### src/rtl/apb_pwm_timer.sv
// APB3 timer/PWM peripheral: two 32-bit down-counters driving TIMEROUT and a maskable
// level interrupt, ticking on PCLK or on synchronised rising edges of EXTIN.
module apb_pwm_timer (
   input  logic        PCLK,
   input  logic        PRESETn,
   input  logic        PSEL,
   input  logic [9:0]  PADDR,
   input  logic        PENABLE,
   input  logic        PWRITE,
   input  logic [31:0] PWDATA,
   output logic [31:0] PRDATA,
   output logic        PREADY,
   output logic        PSLVERR,
   input  logic        EXTIN,
   output logic        TIMEROUT,
   output logic        TIMERINT
);

   localparam logic [9:0] ADDR_CTRL = 10'd0;
   localparam logic [9:0] ADDR_CUR0 = 10'd1;
   localparam logic [9:0] ADDR_RLD0 = 10'd2;
   localparam logic [9:0] ADDR_CUR1 = 10'd3;
   localparam logic [9:0] ADDR_RLD1 = 10'd4;
   localparam logic [9:0] ADDR_INT  = 10'd5;

   logic [5:0]  r_ctrl, w_ctrl_nxt;
   logic [31:0] r_cur0, w_cur0_nxt;
   logic [31:0] r_rld0, w_rld0_nxt;
   logic [31:0] r_cur1, w_cur1_nxt;
   logic [31:0] r_rld1, w_rld1_nxt;
   logic        r_flag, w_flag_nxt;
   logic        r_tout, w_tout_nxt;
   logic [2:0]  r_ext;  // [1:0] two-stage synchroniser, [2] previous synchronised level

   logic       w_wr, w_mapped, w_ext_rise, w_tick, w_zero;
   logic       w_oneshot, w_pwm, w_pulse;
   logic [2:0] w_mode;

   assign w_mode     = r_ctrl[3:1];
   assign w_oneshot  = (w_mode == 3'b000);
   assign w_pwm      = (w_mode == 3'b011);
   assign w_pulse    = (w_mode == 3'b100);
   assign w_ext_rise = r_ext[1] & ~r_ext[2];
   assign w_tick     = r_ctrl[0] & (r_ctrl[5] ? w_ext_rise : 1'b1);
   assign w_wr       = PSEL & PENABLE & PWRITE;
   assign w_mapped   = (PADDR <= ADDR_INT);

   assign PREADY   = 1'b1;
   assign PSLVERR  = PSEL & PENABLE & ~w_mapped;
   assign TIMEROUT = r_tout;
   assign TIMERINT = r_flag & r_ctrl[4];

   always_comb begin
      PRDATA = '0;
      if (PSEL && !PWRITE) begin
         case (PADDR)
            ADDR_CTRL: PRDATA = {26'd0, r_ctrl};
            ADDR_CUR0: PRDATA = r_cur0;
            ADDR_RLD0: PRDATA = r_rld0;
            ADDR_CUR1: PRDATA = r_cur1;
            ADDR_RLD1: PRDATA = r_rld1;
            ADDR_INT:  PRDATA = {31'd0, r_flag};
            default:   PRDATA = '0;
         endcase
      end
   end

   always_comb begin
      w_ctrl_nxt = r_ctrl;
      w_cur0_nxt = r_cur0;
      w_rld0_nxt = r_rld0;
      w_cur1_nxt = r_cur1;
      w_rld1_nxt = r_rld1;
      w_flag_nxt = r_flag;
      w_tout_nxt = r_tout;
      w_zero     = 1'b0;

      if (w_tick) begin
         if (w_pwm) begin
            if (r_cur1 == 32'd0) begin
               w_zero     = 1'b1;
               w_cur1_nxt = r_rld1;
            end else begin
               w_cur1_nxt = r_cur1 - 32'd1;
            end
         end else if (r_cur0 == 32'd0) begin
            w_zero = 1'b1;
            if (w_oneshot) w_ctrl_nxt[0] = 1'b0;  // one-shot parks at zero
            else           w_cur0_nxt    = r_rld0;
         end else begin
            w_cur0_nxt = r_cur0 - 32'd1;
         end
      end

      if (r_ctrl[0]) begin
         if (w_pwm)                 w_tout_nxt = (w_cur1_nxt <= r_rld0);
         else if (w_pulse)          w_tout_nxt = w_zero;
         else if (w_oneshot)        w_tout_nxt = w_tick ? ~w_zero : r_tout;
         else if (w_zero)           w_tout_nxt = ~r_tout;
      end

      // Bus writes override counting; CTRL writes can force the output level.
      if (w_wr) begin
         case (PADDR)
            ADDR_CTRL: begin
               w_ctrl_nxt = PWDATA[5:0];
               if (!PWDATA[0])                w_tout_nxt = 1'b0;
               else if (PWDATA[3:1] == 3'b000) w_tout_nxt = 1'b1;
            end
            ADDR_CUR0: w_cur0_nxt = PWDATA;
            ADDR_RLD0: w_rld0_nxt = PWDATA;
            ADDR_CUR1: w_cur1_nxt = PWDATA;
            ADDR_RLD1: w_rld1_nxt = PWDATA;
            ADDR_INT:  w_flag_nxt = 1'b0;
            default: ;
         endcase
      end

      if (w_zero) w_flag_nxt = 1'b1;
   end

   always_ff @(posedge PCLK or negedge PRESETn) begin
      if (!PRESETn) begin
         r_ctrl <= '0;
         r_cur0 <= '0;
         r_rld0 <= '0;
         r_cur1 <= '0;
         r_rld1 <= '0;
         r_flag <= 1'b0;
         r_tout <= 1'b0;
         r_ext  <= '0;
      end else begin
         r_ctrl <= w_ctrl_nxt;
         r_cur0 <= w_cur0_nxt;
         r_rld0 <= w_rld0_nxt;
         r_cur1 <= w_cur1_nxt;
         r_rld1 <= w_rld1_nxt;
         r_flag <= w_flag_nxt;
         r_tout <= w_tout_nxt;
         r_ext  <= {r_ext[1], r_ext[0], EXTIN};
      end
   end

endmodule

### config.mk
export PLATFORM = ihp-sg13g2
export DESIGN_NAME = apb_pwm_timer
export DESIGN_NICKNAME = d
export VERILOG_FILES = /design/src/rtl/apb_pwm_timer.sv
export SDC_FILE = /design/constraint.sdc
export NUM_CORES = 1
export LEC_CHECK = 0
export ABC_AREA = 1
export BUFFER_PORTS_ARGS = -buffer_cell sg13g2_buf_2
export CORE_UTILIZATION = 40
export DETAILED_ROUTE_END_ITERATION = 10
export PLACE_DENSITY_LB_ADDON = 0.05
export SYNTH_ARGS = -nofsm -noshare
export SYNTH_HDL_FRONTEND = slang
export SYNTH_SLANG_ARGS = --single-unit
### constraint.sdc
create_clock -name PCLK -period 4 [get_ports PCLK]
set_input_delay 0.4 -clock PCLK [delete_from_list [all_inputs] [get_ports PCLK]]
set_output_delay 0.4 -clock PCLK [all_outputs]
set_load 0.005 [all_outputs]
==> impl_metrics.toml, run 1 <==
[status]
status = "finished, violations left"
violations = "max-fanout violations"

[timing]
period_share = 0.880
worst_pin_slew_ns = 0.528
fin_tns_setup_ns = 0
max_slew_margin = 0.790
clock_skew_ns = 0.00602
fmax_ghz = 0.284
hold_viol_final = 0
finalSetupViolCount = 0
period_needed_ns = 3.52
rsz0062_at_grt = "no"
drv_slew = 0
drv_fanout = 1

[critical_path]
cp_data_required_time_ns = 4.26
critPathMaxFanout = 8
critPathKind = "reg -> reg"
cp-end-kind = "register"
rr_startpoint = "r_cur0[1]"
r2r_end = "r_cur0[6]"
cp_data_arrival_time_ns = 3.78
start_kind = "register"
r2r_slack_ns = 0.48
r2r_cells = 19

[clocking]
clk_pin_slew_ns = 0.03
cts_tree = "built"
cts_hold_buf = 0
clk_latency_ns = 0.37
cts-buffers-inserted = 49
ctsResizeCount = 0
cts.sinks = 139
clockRootBuffer = "buf_8"
cts_max_level = 5
cts_setup_buffers = 0
clk_path_buf_depth = 3

[routing]
dr.pass1.iters = 5
viasPerCell = 6.46
wl_mm = 44.0
vias = 9323
drcViolationCount = 0
routedWlPerCell_um = 30.4
ant_nets = 0
dr.first_iter.drc_count = 551

[finish]
final_common_cell = "nand2_1"
mostFrequentLayoutCells = "nand2_1 (246), o21ai_1 (164), inv_1 (159)"
antenna_cells = 0
drive_gt1_frac = 0.105
syn_to_final_growth_pct = 16.0
layout.nets = 1483

[floorplan]
die_w_um = 236
start_util = 0.411
die-height_um = 236
row_count = 52
ioPinCount = 84
nWellTaps = 0
core_area_mm2 = 0.0394
die_area_mm2 = 0.0558

[yosys]
syn-num-nets = 1303
synthCells = 1255
ys_ff_latch = 139
synth.avg_cell_area_um2 = 12.9
ys_warn_count = 1
syn_area_mm2 = 0.0162
synth_seq_area_share = 0.420
yosysUniqueCellTypes = 29

[global_route]
grt_antenna_before_repair = 0
grt_first_pass_wirelength_mm = 66.8
grt_pass1_vias = 9510
metal2_usage = 0.237
grt_max_degree = 17
grt_use_metal3 = 0.185
overflow = 0
busiest_layer = "Metal2"
track_usage = 0.105
use_metal4 = 0.00280

[power]
power_uw = 4070
p_per_area_mw_per_mm2 = 217
leakagePower_uw = 1.36
ir_worst_vdd_mv = 6.62

[placement]
hpwlAfterDp_mm = 34.9
gp_congestion = 0.527
portBuffers = 82

[min_path]
holdCritStartpoint = "EXTIN"
hold_path.class = "in -> reg"
holdPathStages = 1
holdPathEnd = "r_ext[0]"

[run]
drv_cap = 0
## cell type report
cell class | count | area [um2]
fill | 2486 | 20600
multi-input combinational | 898 | 8020
sequential | 139 | 6810
timing repair buffer | 197 | 1590
clock buffer | 49 | 1500
inverter | 149 | 816
clock inverter | 11 | 59.9
tie | 1 | 7.26
## through the flow
stage	worst slack, ns	instances	utilization	hold slack, ns	cell area, um2
global route	0.0320	1444	0.477	0.0784	18800
finish	0.480	1444	0.477	0.116	18800
detailed placement	0.484	1384	0.437	0.184	17200
CTS	0.485	1444	0.477	0.0918	18800
global placement	0.632	1384	0.437	0.184	17200
floorplan	1.33	1255	-	0.184	16200
## where the power goes
part | internal (uW) | switching (uW)
registers | 1980 | 82.5
logic | 111 | 154
clock network | 1190 | 547
## worst max path at each step
stage                       endpoint  cells past startpoint  slack, ns  startpoint
final                      r_cur0[6]                     19       0.48   r_cur0[1]
after global routing      r_cur0[10]                     19       0.03   r_cur0[1]
after CTS                  r_cur0[6]                     19       0.48   r_cur0[1]
after detailed placement   r_cur0[6]                     19       0.48   r_cur0[1]
after global placement     r_cur0[6]                     19       0.63   r_cur0[1]
after floorplan           r_cur0[24]                     20       1.33   r_cur0[1]
## worst max-delay path: stages, from the launching register on
cell and delay (ns):
dfrbpq_1 0.22, nor2_2 0.10, nand4_1 0.25, nor3_2 0.17, nand4_1 0.27, nor3_2 0.18
nand4_1 0.24, nor3_2 0.16, nand4_1 0.27, nor3_2 0.23, nand4_1 0.26, nor3_2 0.16
nand2_2 0.17, inv_4 0.05, buf_1 0.18, buf_1 0.20, nand3_1 0.10, o21ai_1 0.06
nand2_1 0.08, nand3_1 0.05
## kinds of logic (layout without fill, tap and decap cells)
| group | Yosys count | count (layout) | synth area share |
|---|---|---|---|
| buf+inv | 217 | 406 | 0.0848 |
| other cells | 1 | 1 | 0.000448 |
| compound gates | 362 | 362 | 0.215 |
| flops | 139 | 139 | 0.420 |
| simple gates | 511 | 511 | 0.257 |
| xor+xnor | 25 | 25 | 0.0224 |
## Yosys cell counts
cell      count  area share
inv_4         1     0.00067
a21oi_2       1     0.00090
nand4_1      24       0.016
a21oi_1     103       0.058
nor3_1       15      0.0084
nor2b_1      11      0.0062
inv_1       148       0.050
nand3b_1      4      0.0031
a221oi_1      7      0.0063
nand2b_1     26       0.015
xnor2_1      18       0.016
buf_2         5      0.0028
nor2_2        1     0.00067
tiehi         1     0.00045
nand2_2      11      0.0074
o21ai_1     164       0.092
nor4_1        4      0.0027
dfrbpq_1    139        0.42
buf_1        61       0.027
a22oi_1      82       0.055
and2_1       10      0.0056
nand3_1      65       0.036
nand2_1     246        0.11
nor3_2        6      0.0060
nor2_1       88       0.039
a21o_1        5      0.0039
buf_8         1      0.0015
buf_16        1      0.0028
xor2_1        7      0.0063
## layer usage
layer	part of all wire	wire, um
Metal2	0.48	21200
Metal3	0.48	21300
Metal4	0.032	1400
Metal5	0	0
## flip-flops by register name (all words and copies together), names as in the netlist
register	count
TIMEROUT	1
r_ctrl	6
r_cur0	32
r_cur1	32
r_ext	3
r_flag	1
r_rld0	32
r_rld1	32
Note: power is estimated with default switching activity, not from simulation.
==> run 2: changes to the inputs <==
--- a/config.mk
+++ b/config.mk
@@ -7,6 +7,7 @@
 export LEC_CHECK = 0
 export ABC_AREA = 1
 export BUFFER_PORTS_ARGS = -buffer_cell sg13g2_buf_2
+export CORE_MARGIN = 25
 export CORE_UTILIZATION = 40
 export DETAILED_ROUTE_END_ITERATION = 10
 export PLACE_DENSITY_LB_ADDON = 0.05
==> impl_metrics.toml, run 2 (same netlist as run 1, synthesis figures left out) <==
[floorplan]
nWellTaps = 0
ioPinCount = 84
start_util = 0.411
die_area_mm2 = 0.0631
core_area_mm2 = 0.0394
die-height_um = 251
die_w_um = 251
row_count = 52

[critical_path]
rr_startpoint = "r_cur0[1]"
worstSetupStartpoint = "r_cur0[1]"
cp-end-kind = "register"
critPathMaxFanout = 8
start_kind = "register"
r2r_slack_ns = 0.48
cp_data_arrival_time_ns = 3.77
r2r_end = "r_cur0[10]"
cp_data_required_time_ns = 4.25
critPathKind = "reg -> reg"
r2r_cells = 22
worstSetupEndpoint = "r_cur0[10]"

[routing]
dr.pass1.iters = 5
dr.first_iter.drc_count = 542
wl_mm = 43.6
viasPerCell = 6.37
drcViolationCount = 0
vias = 9206
ant_nets = 0
routedWlPerCell_um = 30.2

[min_path]
hold_path.class = "in -> reg"

[global_route]
grt_antenna_before_repair = 0
grt_first_pass_wirelength_mm = 66.0
overflow = 0
grt_max_degree = 17
track_usage = 0.0919
grt_pass1_vias = 9359

[timing]
drv_slew = 0
clock_skew_ns = 0.00873
rsz0062_at_grt = "no"
worst_pin_slew_ns = 0.429
finalSetupViolCount = 0
fmax_ghz = 0.284
max_slew_margin = 0.829
hold_viol_final = 0
period_share = 0.879
period_needed_ns = 3.52
drv_fanout = 1
fin_tns_setup_ns = 0

[finish]
layout.nets = 1485
stdcell_count = 1446
multi_input_area_mm2 = 0.00802
antenna_cells = 0
syn_to_final_growth_pct = 16.1
fillerInstances = 2460
final_common_cell = "nand2_1"
mostFrequentLayoutCells = "nand2_1 (246), o21ai_1 (164), inv_1 (159)"
drive_gt1_frac = 0.107
register_area_mm2 = 0.00681
fin_util = 0.477

[clocking]
cts_max_level = 5
clk_pin_slew_ns = 0.03
cts.sinks = 139
cts-buffers-inserted = 49
clk_latency_ns = 0.38
cts_tree = "built"
clk_path_buf_depth = 3
clockRootBuffer = "buf_8"
ctsResizeCount = 0
cts_setup_buffers = 0
cts_hold_buf = 0

[status]
violations = "max-fanout violations"
status = "finished, violations left"

[power]
ir_worst_vdd_mv = 7.84
p_per_area_mw_per_mm2 = 216
leakagePower_uw = 1.37

[placement]
portBuffers = 82
gp_congestion = 0.501
hpwlAfterDp_mm = 35.3
dp_cells = 1381

[run]
drv_cap = 0
## run 2: cell count changes in the layout (fill, tap and decap cells not counted)
cell,change
buf_2,+3
buf_4,-1
## run 2: area by class of cell
type                       count  share of cell area
tie                            1            0.000386
multi-input combinational    898               0.426
timing repair buffer         199              0.0850
clock buffer                  49              0.0800
clock inverter                11             0.00318
inverter                     149              0.0434
sequential                   139               0.362
## run 2: how the worst min path moves through the flow
stage,startpoint,endpoint,slack (ns),depth (start not counted)
2_1_floorplan,r_ext[0],r_ext[1],0.18,0
3_3_place_gp,r_ext[0],r_ext[1],0.19,0
3_5_place_dp,r_ext[0],r_ext[1],0.19,0
4_1_cts,EXTIN,r_ext[0],0.09,1
5_1_grt,EXTIN,r_ext[0],0.07,1
6_report,EXTIN,r_ext[0],0.12,1
## run 2: worst max-delay path, cell delays in order (launching register included)
cell      delay [ns]
dfrbpq_1        0.21
nor2_2          0.10
nand4_1         0.25
nor3_2          0.17
nand4_1         0.14
buf_2           0.12
nor3_2          0.14
nand4_1         0.15
buf_2           0.12
nor3_2          0.10
nand4_1         0.26
nor3_2          0.21
nand4_1         0.25
nor3_2          0.17
nand2_2         0.17
inv_4           0.07
buf_1           0.19
buf_1           0.17
buf_1           0.17
nand3_1         0.10
o21ai_1         0.05
nand2_1         0.06
nand3_1         0.05
## run 2: routing by layer
layer   wire length [um]  GRT usage
Metal4              1280   0.000689
Metal2             21000      0.209
Metal5                 0          0
Metal3             21300      0.163
## run 2: metrics by stage
step                worst slack (ns)  hold WS (ns)  instance area, um2  total power, uW
floorplan                       1.33         0.184               16200             2230
finish                         0.483         0.115               18800             4070
global route                  0.0792        0.0740               18800             4200
CTS                            0.347        0.0905               18800             4070
detailed placement             0.365         0.187               17200             2340
global placement               0.567         0.185               17200             2340
## run 2: power breakdown
group	total, uW	internal, uW	switching (uW)
registers	2060	1980	79.0
clock network	1740	1190	542
logic	266	112	154
==> run 3: changes to the inputs <==
==> constraint.sdc (replaced) <==
create_clock -name PCLK -period 4.47 [get_ports PCLK]
set_input_delay 0.447 -clock PCLK [delete_from_list [all_inputs] [get_ports PCLK]]
set_output_delay 0.447 -clock PCLK [all_outputs]
set_load 0.005 [all_outputs]
==> impl_metrics.toml, run 3 (same netlist as run 1, synthesis figures left out) <==
[floorplan]
row_count = 52
die_area_mm2 = 0.0631
nWellTaps = 0
start_util = 0.411
die_w_um = 251
ioPinCount = 84
core_area_mm2 = 0.0394
die-height_um = 251

[routing]
routedWlPerCell_um = 30.9
drcViolationCount = 0
metal3_length_mm = 21.2
ant_nets = 0
wl_mm = 44.5
dr_wl_metal4_mm = 1.37
wl_metal2_mm = 21.9
viasPerCell = 6.42
vias = 9231
dr.pass1.iters = 4
dr.first_iter.drc_count = 514

[timing]
max_slew_margin = 0.814
fin_tns_setup_ns = 0
hold_viol_final = 0
period_needed_ns = 3.89
worst_pin_slew_ns = 0.466
finalSetupViolCount = 0
rsz0062_at_grt = "no"
drv_fanout = 1
clock_skew_ns = 0.00784
fmax_ghz = 0.257
period_share = 0.869
drv_slew = 0

[clocking]
cts-buffers-inserted = 49
ctsResizeCount = 0
clk_path_buf_depth = 3
clockRootBuffer = "buf_8"
cts_max_level = 5
cts_setup_buffers = 0
clk_latency_ns = 0.38
cts_tree = "built"
clk_pin_slew_ns = 0.03
cts_hold_buf = 0
cts.sinks = 139

[finish]
antenna_cells = 0
final_area_mm2 = 0.0188
final_common_cell = "nand2_1"
drive_gt1_frac = 0.105
mostFrequentLayoutCells = "nand2_1 (246), o21ai_1 (164), inv_1 (159)"
layout.nets = 1477
syn_to_final_growth_pct = 15.7

[power]
p_comb_frac = 0.065
p_per_area_mw_per_mm2 = 194
p_clk_frac = 0.427
seq_power_share = 0.508
ir_worst_vdd_mv = 5.36
p_int_uw = 2940
switching_share = 0.192
p_sw_uw = 700
leakagePower_uw = 1.35

[critical_path]
crit_buf_inv = 3
cp.depth = 19
cp_data_required_time_ns = 4.72
cp_cell_sequence = "nor2_2 > nand4_1 > nor3_2 > nand4_1 > nor3_2 > nand4_1 > nor3_2 > nand4_1 > nor3_2 > nand4_1 > nor3_2 > nand2_2 > inv_4 > nand2_2 > a21oi_2 > buf_1 > buf_1 > nand2_1 > nand3_1"
r2r_cells = 19
worstSetupEndpoint = "r_cur0[10]"
slowest_delay_ns = 0.30
critPathMaxFanout = 8
worstSetupStartpoint = "r_cur0[1]"
critPathKind = "reg -> reg"
cp-end-kind = "register"
cpLargestDelayFamily = "simple AND/OR/NAND/NOR gates"
crit_slowest_cell = "nand4_1"
start_kind = "register"
rr_startpoint = "r_cur0[1]"
r2r_end = "r_cur0[10]"
r2r_slack_ns = 0.58
cp_data_arrival_time_ns = 4.14

[min_path]
holdCritStartpoint = "EXTIN"
hold_path.class = "in -> reg"

[placement]
gp_congestion = 0.516
portBuffers = 82
hpwlAfterDp_mm = 35.3
dpl-instance-area_mm2 = 0.0172

[global_route]
grt_antenna_before_repair = 0
grt_first_pass_wirelength_mm = 66.8
track_usage = 0.0933
overflow = 0
grt_max_degree = 17
grt_pass1_vias = 9286

[status]
violations = "max-fanout violations"
status = "finished, violations left"

[run]
drv_cap = 0
[run 3: metrics by stage]
| stage | instances | power (uW) | utilization | setup WS, ns | hold slack (ns) |
|---|---|---|---|---|---|
| after global placement | 1378 | 2100 | 0.436 | 0.634 | 0.186 |
| after CTS | 1438 | 3650 | 0.475 | 0.589 | 0.136 |
| after floorplan | 1255 | 2000 | - | 1.80 | 0.184 |
| after detailed placement | 1378 | 2100 | 0.436 | 0.596 | 0.186 |
| final | 1438 | 3650 | 0.475 | 0.584 | 0.160 |
| after global routing | 1438 | 3760 | 0.475 | 0.115 | 0.117 |
[run 3: how the worst min path moves through the flow]
| stage | end | slack, ns | cells after the start |
|---|---|---|---|
| after detailed placement | r_ext[1] | 0.19 | 0 |
| final | r_ext[0] | 0.16 | 1 |
| after global routing | r_ext[0] | 0.12 | 1 |
| after global placement | r_ext[1] | 0.19 | 0 |
| after floorplan | r_ext[1] | 0.18 | 0 |
| after CTS | r_ext[0] | 0.14 | 1 |
[run 3: routing by layer]
layer   GRT usage  part of all wire  vias to the layer above
Metal1          -                 -                     4685
Metal2      0.217              0.49                     4324
Metal3      0.161              0.48                      220
Metal4   0.000620             0.031                        2
Metal5          0           0.00043                        -
[run 3: worst reg2reg max path, stage delays in order, from the launching register on]
cell      delay [ns]
dfrbpq_1        0.22
nor2_2          0.10
nand4_1         0.27
nor3_2          0.18
nand4_1         0.30
nor3_2          0.20
nand4_1         0.28
nor3_2          0.17
nand4_1         0.29
nor3_2          0.23
nand4_1         0.28
nor3_2          0.17
nand2_2         0.18
inv_4           0.05
nand2_2         0.07
a21oi_2         0.18
buf_1           0.22
buf_1           0.25
nand2_1         0.09
nand3_1         0.05
[run 3: final cells by class]
cell class                 count  area [um2]
clock buffer                  49        1500
clock inverter                11        59.9
fill                        2551       20700
inverter                     149         816
multi-input combinational    898        8020
sequential                   139        6810
tie                            1        7.26
timing repair buffer         191        1530
[run 3: power by group through the flow]
stage,sequential (uW),clock [uW],combinational [uW]
finish,1850,1560,237
global route,1860,1630,271
CTS,1850,1560,236
detailed placement,1870,0,235
global placement,1870,0,232
floorplan,1830,0,165
